<file path="src/rtl/decode_issue_ctrl.sv">
// decode_issue_ctrl: single-slot decode stage between fetch and execute.
// Holds one decoded instruction, tracks pending register writes in a
// 32-entry scoreboard, blocks RAW hazards, drops the slot on flush and
// counts fetch stall cycles.
module decode_issue_ctrl #(
   parameter bit WB_BYPASS = 1'b1,
   parameter int CNT_W     = 16
) (
   input  logic             clk,
   input  logic             rst,
   input  logic             if_valid,
   output logic             if_ready,
   input  logic [31:0]      if_instruction,
   input  logic [31:0]      if_pc,
   output logic             id_valid,
   input  logic             id_ready,
   output logic [31:0]      id_instruction,
   output logic [31:0]      id_pc,
   input  logic             wb_valid,
   input  logic [4:0]       wb_rd,
   input  logic             flush,
   output logic [31:0]      sb_busy,
   output logic [CNT_W-1:0] stall_cnt
);

   localparam logic [31:0] NOP = 32'h0000_0013;

   function automatic logic uses_rs1(input logic [31:0] ins);
      logic [2:0] f3;
      f3 = ins[14:12];
      case (ins[6:0])
         7'b0110011, 7'b0010011, 7'b0000011,
         7'b1100111, 7'b1100011, 7'b0100011: uses_rs1 = 1'b1;
         7'b1110011: uses_rs1 = (f3 == 3'b001) || (f3 == 3'b010) || (f3 == 3'b011);
         default:    uses_rs1 = 1'b0;
      endcase
   endfunction

   function automatic logic uses_rs2(input logic [31:0] ins);
      case (ins[6:0])
         7'b0110011, 7'b1100011, 7'b0100011: uses_rs2 = 1'b1;
         default:                            uses_rs2 = 1'b0;
      endcase
   endfunction

   // x0 destinations never count as writers.
   function automatic logic writes_rd(input logic [31:0] ins);
      logic w;
      case (ins[6:0])
         7'b0110011, 7'b0010011, 7'b0000011, 7'b1100111,
         7'b1101111, 7'b0110111, 7'b0010111: w = 1'b1;
         7'b1110011: w = (ins[14:12] != 3'b000);
         default:    w = 1'b0;
      endcase
      writes_rd = w && (ins[11:7] != 5'd0);
   endfunction

   logic             id_valid_reg;
   logic [31:0]      id_instruction_reg;
   logic [31:0]      id_pc_reg;
   logic [31:0]      sb_busy_reg;
   logic [31:0]      sb_busy_next;
   logic [CNT_W-1:0] stall_cnt_reg;

   logic             slot_wr;
   logic [4:0]       slot_rd;
   logic [1:0]       src_used;
   logic [4:0]       src_idx [2];
   logic [1:0]       src_haz;
   logic             hazard;
   logic             slot_free;
   logic             transfer_in;
   logic             issue;
   logic             stall_inc;

   assign slot_wr = writes_rd(id_instruction_reg);
   assign slot_rd = id_instruction_reg[11:7];

   assign src_used[0] = uses_rs1(if_instruction);
   assign src_used[1] = uses_rs2(if_instruction);
   assign src_idx[0]  = if_instruction[19:15];
   assign src_idx[1]  = if_instruction[24:20];

   // Per-source hazard. The writeback bypass only masks the scoreboard term:
   // a writer still sitting in the slot has not executed, so no writeback
   // can satisfy it.
   genvar gi;
   generate
      for (gi = 0; gi < 2; gi++) begin : g_src
         logic sb_term;
         logic slot_term;
         assign sb_term   = sb_busy_reg[src_idx[gi]] &&
                            !(WB_BYPASS && wb_valid && (wb_rd == src_idx[gi]));
         assign slot_term = id_valid_reg && slot_wr && (slot_rd == src_idx[gi]);
         assign src_haz[gi] = src_used[gi] && (src_idx[gi] != 5'd0) && (sb_term || slot_term);
      end
   endgenerate

   assign hazard      = |src_haz;
   assign slot_free   = !id_valid_reg || id_ready;
   assign if_ready    = slot_free && !hazard && !flush;
   assign transfer_in = if_valid && if_ready;
   assign issue       = id_valid_reg && id_ready && !flush;
   assign stall_inc   = if_valid && !if_ready && !flush;

   // Scoreboard next state per bit: an issuing writer sets, a writeback
   // clears; set takes priority because it belongs to the newer writer.
   generate
      for (gi = 0; gi < 32; gi++) begin : g_sb
         assign sb_busy_next[gi] =
            (issue && slot_wr && (slot_rd == 5'(gi))) ? 1'b1 :
            (wb_valid && (wb_rd == 5'(gi)) && (gi != 0)) ? 1'b0 :
            sb_busy_reg[gi];
      end
   endgenerate

   // Slot register: load on transfer-in, drop on flush or when execute
   // drains it; held unchanged under backpressure.
   always_ff @(posedge clk) begin
      if (rst) begin
         id_valid_reg       <= 1'b0;
         id_instruction_reg <= NOP;
         id_pc_reg          <= 32'd0;
      end else if (flush) begin
         id_valid_reg       <= 1'b0;
      end else if (transfer_in) begin
         id_valid_reg       <= 1'b1;
         id_instruction_reg <= if_instruction;
         id_pc_reg          <= if_pc;
      end else if (id_ready) begin
         id_valid_reg       <= 1'b0;
      end
   end

   // Scoreboard state register.
   always_ff @(posedge clk) begin
      if (rst) sb_busy_reg <= 32'd0;
      else     sb_busy_reg <= sb_busy_next;
   end

   // Saturating count of cycles where fetch offers but decode refuses.
   always_ff @(posedge clk) begin
      if (rst)
         stall_cnt_reg <= '0;
      else if (stall_inc && (stall_cnt_reg != {CNT_W{1'b1}}))
         stall_cnt_reg <= stall_cnt_reg + 1'b1;
   end

   assign id_valid       = id_valid_reg;
   assign id_instruction = id_instruction_reg;
   assign id_pc          = id_pc_reg;
   assign sb_busy        = sb_busy_reg;
   assign stall_cnt      = stall_cnt_reg;

endmodule

</file>
<file path="config.mk">
export PLATFORM = ihp-sg13g2
export DESIGN_NAME = decode_issue_ctrl
export DESIGN_NICKNAME = d
export VERILOG_FILES = /design/src/rtl/decode_issue_ctrl.sv
export SDC_FILE = /design/constraint.sdc
export NUM_CORES = 1
export LEC_CHECK = 0
export BUFFER_PORTS_ARGS = -buffer_cell sg13g2_buf_4
export CORE_UTILIZATION = 45
export DETAILED_ROUTE_END_ITERATION = 10
export PLACE_DENSITY_LB_ADDON = 0.2
export SETUP_SLACK_MARGIN = 0.5
export SYNTH_ARGS = -nofsm -noshare
export SYNTH_HDL_FRONTEND = slang
export SYNTH_SLANG_ARGS = --single-unit
</file>
<file path="constraint.sdc">
create_clock -name clk -period 1.86 [get_ports clk]
set_input_delay 0.186 -clock clk [delete_from_list [all_inputs] [get_ports clk]]
set_output_delay 0.186 -clock clk [all_outputs]
set_load 0.02 [all_outputs]
</file>
==> results of run 1 <==
==> per-stage QoR <==
step | hold slack [ns] | total power (W) | cell area [sq um]
after floorplan | 0.245 | 0.00377 | 12600
after global placement | 0.319 | 0.00399 | 15100
after detailed placement | 0.327 | 0.00400 | 15100
after CTS | 0.0188 | 0.00613 | 16500
after global routing | 0.00322 | 0.00630 | 17000
final | 0.0273 | 0.00612 | 17000
==> timing repair <==
item                                    CTS  global route
setup buffers                            18            20
hold endpoints to repair                  0             0
pin swaps                                15            16
gates resized for setup                  59            37
endpoints found under the setup margin  113           113
==> layer usage <==
layer	vias up	wire length (um)	global-route usage (%)
Metal5	-	0	0
Metal4	0	774	0.0355
Metal3	153	13300	16.5
Metal2	2581	14700	24.4
Metal1	2932	-	-
==> worst max-delay path: stages, from the launching register on <==
cell      delay [ns]
dfrbpq_2        0.19
mux4_1          0.22
a221oi_1        0.18
a221oi_1        0.13
a221oi_1        0.20
buf_1           0.11
nand3_1         0.09
buf_2           0.14
buf_16          0.10
buf_16          0.07
mux2_1          0.14
and2_1          0.09
==> cells in the mapped netlist (all sizes together), types with 18 or more instances <==
library cell	n	share of area, %
nor2	32	2.0
nor3	22	1.7
mux2	78	12
dfrbpq	112	48
nand2	36	2.3
o21ai	40	3.2
nor2b	18	1.4
buf	53	5.3
and2	69	5.5
nand3	21	1.7
a21oi	43	3.4
==> kinds of logic (layout without fill, tap and decap cells) <==
| group | count (synthesis) | count (layout) | synth area share [%] |
|---|---|---|---|
| multiplexers | 90 | 90 | 16.4 |
| flip-flops | 112 | 112 | 48.0 |
| buffers and inverters | 69 | 340 | 6.03 |
| AND/OR/NAND/NOR | 245 | 245 | 19.3 |
| XOR/XNOR | 20 | 20 | 2.54 |
| other | 2 | 113 | 0.127 |
| AO/OA/AOI/OAI | 92 | 92 | 7.66 |
==> worst paths after layout <==
kind                                                 from                        endpoint  slack [ns]
worst max-delay path             sb_busy[14]$_SDFFE_PP0P_  id_instruction[6]$_SDFFE_PP0P_        0.09
worst min register to register  stall_cnt[5]$_SDFFE_PP0P_       stall_cnt[5]$_SDFFE_PP0P_        0.33
worst max register to register   sb_busy[14]$_SDFFE_PP0P_  id_instruction[6]$_SDFFE_PP0P_        0.09
worst min-delay path                                flush           id_valid$_SDFFE_PP0P_        0.03
==> cell type report <==
cell class / count / area, sq um
Sequential cell: 112 / 5530
Multi-Input combinational cell: 447 / 5450
Inverter: 16 / 90.7
Fill cell: 1106 / 7670
Clock buffer: 31 / 851
Timing Repair Buffer: 293 / 4220
Tie cell: 113 / 820
==> report_power, final <==
| part | total [W] | switching, W | internal, W |
|---|---|---|---|
| Combinational | 0.000691 | 0.000301 | 0.000389 |
| Sequential | 0.00337 | 0.0000332 | 0.00334 |
| Clock | 0.00206 | 0.000686 | 0.00137 |
| Total | 0.00612 | 0.00102 | 0.00510 |
==> flow_metrics.tcl, run 1 <==
set metrics [dict create \
    status "finished with violations" \
    violations "max-fanout violations" \
    std_cell_rows 41 \
    maxCapViolCount 0 \
    final_common_cell "buf_4" \
    fin_crit_ns 1.77 \
    drt_first_pass_iters 4 \
    track_usage_pct 10.0 \
    portBuffers 187 \
    hp-class "input pin to register" \
    ys.flop_type "dfrbpq_1" \
    die_area_sq_um 37800 \
    p_leak_nw 633 \
    routed_wl_um 28800 \
    nWellTaps 0 \
    setup-violations-final 0 \
    fin_util_pct 68.9 \
    antenna_found_initial 0 \
    htree_levels 4 \
    antennaDiodeCount 0 \
    fin_nets 1075 \
    drt_iter0_drc 407 \
    cts_buffers 17 \
    synthCells 630 \
    clk_pin_slew_ns 0.03 \
    worst_setup_path_start_kind "register" \
    dp_slack_ns 0.0282 \
    cp.arrival_ns 1.95 \
    fin_cells 1012 \
    crit_required_ns 2.04 \
    cts_hold_buf 0 \
    final_hold_viol_count 0 \
    worst_pin_slew_ns 0.339 \
    clock.fmax_mhz 566 \
    synth-seq-cells 112 \
    wl_per_cell_um 28.4 \
    cts_num_sinks 112 \
    ant_nets 0 \
    crit_path_end_kind "register" \
    dpl.hpwl_um 23000 \
    routabilityCongestion 0.598 \
    crit_type "register to register" \
    r2r_cells 11 \
    rsz0062_at_grt "true" \
    drc 0 \
    grt_first_pass_wirelength_um 42500 \
    syn_avg_cell_area_sq_um 18.1 \
    synthToLayoutAreaGrowth_pct 48.3 \
    clock_latency_ns 0.30 \
    synth_cell_types 32 \
    vias_per_cell 5.60 \
    synth-seq-area-share_pct 48.0 \
    die_h_um 194 \
    maxSlewHeadroom_pct 86.5 \
    vias 5666 \
    cts_tree "done" \
    drv_slew 0 \
    die_width_um 194 \
    setup_ws_ns 0.0930 \
    start_util_pct 46.4 \
    drv_fanout 1 \
    synth_area_sq_um 11400 \
    coreArea_sq_um 24600 \
    hold_depth 2 \
    skew_ns 0.00457 \
    finalSetupTns_ns 0 \
    drive_gt1_share_pct 30.6 \
    overflow 0 \
    dp_cells 943 \
    grt_pass1_vias 5875 \
    fin_crit_sh_pct 95.0 \
    final_cell_mix "buf_4, tiehi, dfrbpq_1" \
    cts_max_path_buffers 2 \
    grt_max_degree 17 \
    root_buffer "buf_8" \
    yosysWarningCount 1 \
    critPathMaxFanout 6 \
    ir_worst_vdd_v 0.00505 \
    powerDensity_nw_per_um2 361 \
    boundaryPins 189 \
]
Note: power is estimated with default switching activity, not from simulation.
==> run 2: changes to the inputs <==
- CORE_UTILIZATION: 45 -> 54
- SETUP_SLACK_MARGIN: 0.5 -> default
==> flow_metrics.tcl, run 2 (synthesis gave the netlist of run 1 again) <==
set metrics [dict create \
    cp.arrival_ns 1.67 \
    internal_power_w 0.00498 \
    worstReg2RegEnd "id_instruction[15]$_SDFFE_PP0P_" \
    clk_pin_slew_ns 0.03 \
    hp-class "input pin to register" \
    maxSlewHeadroom_pct 85.9 \
    cts_buffers 17 \
    drt-metal2-wl_um 14600 \
    skew_ns 0.00786 \
    min-delay-start "flush" \
    overflow 0 \
    worst_pin_slew_ns 0.354 \
    finalSetupTns_ns 0 \
    drv_fanout 1 \
    maxCapViolCount 0 \
    start_util_pct 54.9 \
    worstHoldEndpoint "id_valid$_SDFFE_PP0P_" \
    final_cell_mix "buf_4, tiehi, dfrbpq_1" \
    wl_per_cell_um 28.4 \
    synthToLayoutAreaGrowth_pct 41.9 \
    drive_gt1_share_pct 24.7 \
    p_comb_share_pct 10.7 \
    final_area_sq_um 16200 \
    swShare_pct 16.5 \
    clock.fmax_mhz 540 \
    ir_worst_vdd_v 0.0159 \
    cts_hold_buf 0 \
    ant_nets 0 \
    critPathMaxFanout 7 \
    antennaDiodeCount 0 \
    std_cell_rows 38 \
    wl_metal3_um 11900 \
    boundaryPins 189 \
    setup-violations-final 0 \
    routed_wl_um 27900 \
    status "finished with violations" \
    final_hold_viol_count 0 \
    htree_levels 4 \
    fin_nets 1059 \
    dp_slack_ns -0.102 \
    r2r_slack_ns 0.12 \
    cts_max_path_buffers 2 \
    dpl.hpwl_um 22500 \
    setup_ws_ns 0.00897 \
    finalPower_w 0.00597 \
    metal4_length_um 1340 \
    hold_depth 2 \
    track_usage_pct 11.3 \
    clock_latency_ns 0.30 \
    coreArea_sq_um 20800 \
    p_clk_share_pct 32.8 \
    grt_max_degree 17 \
    drc 0 \
    cts_tree "done" \
    crit_type "register to output port" \
    root_buffer "buf_8" \
    fin_crit_sh_pct 99.5 \
    crit_path_end_kind "output port" \
    switchingPower_w 0.000988 \
    fin_crit_ns 1.85 \
    grt_first_pass_wirelength_um 42000 \
    p_leak_nw 432 \
    portBuffers 187 \
    final_common_cell "buf_4" \
    routabilityCongestion 0.582 \
    worst_setup_path_start_kind "register" \
    vias_per_cell 5.82 \
    drt_iter0_drc 337 \
    violations "max-fanout violations" \
    drt_first_pass_iters 5 \
    die_h_um 181 \
    cts_num_sinks 112 \
    vias 5718 \
    crit_required_ns 1.67 \
    die_width_um 181 \
    powerDensity_nw_per_um2 368 \
    rr_startpoint "sb_busy[28]$_SDFFE_PP0P_" \
    antenna_found_initial 0 \
    die_area_sq_um 32600 \
    grt_pass1_vias 5818 \
    nWellTaps 0 \
    placed_cell_area_sq_um 15200 \
    r2r_cells 13 \
    rsz0062_at_grt "true" \
    seqPwrFrac_pct 56.5 \
    drv_slew 0 \
]
run 2: changes by cell type in the layout (fill, tap and decap cells not counted), moves of 8 or more:
| cell | delta |
|---|---|
| dfrbpq_1 | +13 |
| nor3_1 | +13 |
| dfrbpq_2 | -13 |
| nor3_2 | -13 |
| buf_8 | -8 |
| buf_1 | -14 |
run 2: through the flow:
stage | util [%] | std cells | hold WS (ns)
after floorplan | - | 741 | 0.245
after global placement | 73.2 | 954 | 0.318
after detailed placement | 73.2 | 954 | 0.332
after CTS | 77.5 | 977 | 0.0257
after global routing | 77.9 | 982 | 0.0282
final | 77.9 | 982 | 0.0387
run 2: final cells by class:
| type | count | area [sq um] |
|---|---|---|
| clock buffers | 17 | 749 |
| fillers | 845 | 4600 |
| inverters | 16 | 87.1 |
| multi-input cells | 447 | 5260 |
| flip-flops and latches | 112 | 5500 |
| tie cells | 113 | 820 |
| repair buffers | 277 | 3800 |
run 2: worst max-delay path by stage:
| stage | startpoint | end | slack, ns | cells after the start |
|---|---|---|---|---|
| floorplan | if_instruction[16] | id_instruction[11]$_SDFFE_PP0P_ | 0.23 | 12 |
| global placement | if_instruction[16] | id_pc[21]$_SDFFE_PP0P_ | -0.08 | 12 |
| detailed placement | if_instruction[16] | id_pc[4]$_SDFFE_PP0P_ | -0.10 | 12 |
| CTS | sb_busy[15]$_SDFFE_PP0P_ | if_ready | -0.009 | 9 |
| global route | sb_busy[3]$_SDFFE_PP0P_ | if_ready | -0.09 | 10 |
| finish | sb_busy[28]$_SDFFE_PP0P_ | if_ready | 0.009 | 10 |
run 2: per-layer routing:
metal   share of wire [%]  track usage (%)  vias up
Metal1                  -                -     2880
Metal4                4.8            0.137       10
Metal3                 43             17.3      230
Metal2                 52             29.2     2598
Metal5               0.23                0        -
run 2: power by group through the flow:
| stage | Sequential, W | Clock, W | Combinational (W) |
|---|---|---|---|
| after floorplan | 0.00342 | 0 | 0.000320 |
| after global placement | 0.00340 | 0 | 0.000593 |
| after detailed placement | 0.00340 | 0 | 0.000608 |
| after global routing | 0.00338 | 0.00206 | 0.000681 |
| after CTS | 0.00337 | 0.00197 | 0.000625 |
| final | 0.00337 | 0.00196 | 0.000638 |
run 2: worst max-delay path: stages, from the launching register on:
cell and delay (ns):
dfrbpq_1 0.20, mux4_1 0.20, nand2_1 0.05, nand4_1 0.11, nand2b_1 0.13, a221oi_1 0.18, buf_1 0.10, and2_2 0.12
buf_8 0.09, and2_1 0.11, buf_8 0.08
run 2: what timing repair did:
action | in CTS | in global routing
hold endpoints to repair | 0 | 0
endpoints found under the setup margin | 1 | 67
pin swaps | 7 | 5
gates resized for setup | 14 | 9
setup buffers | 6 | 8
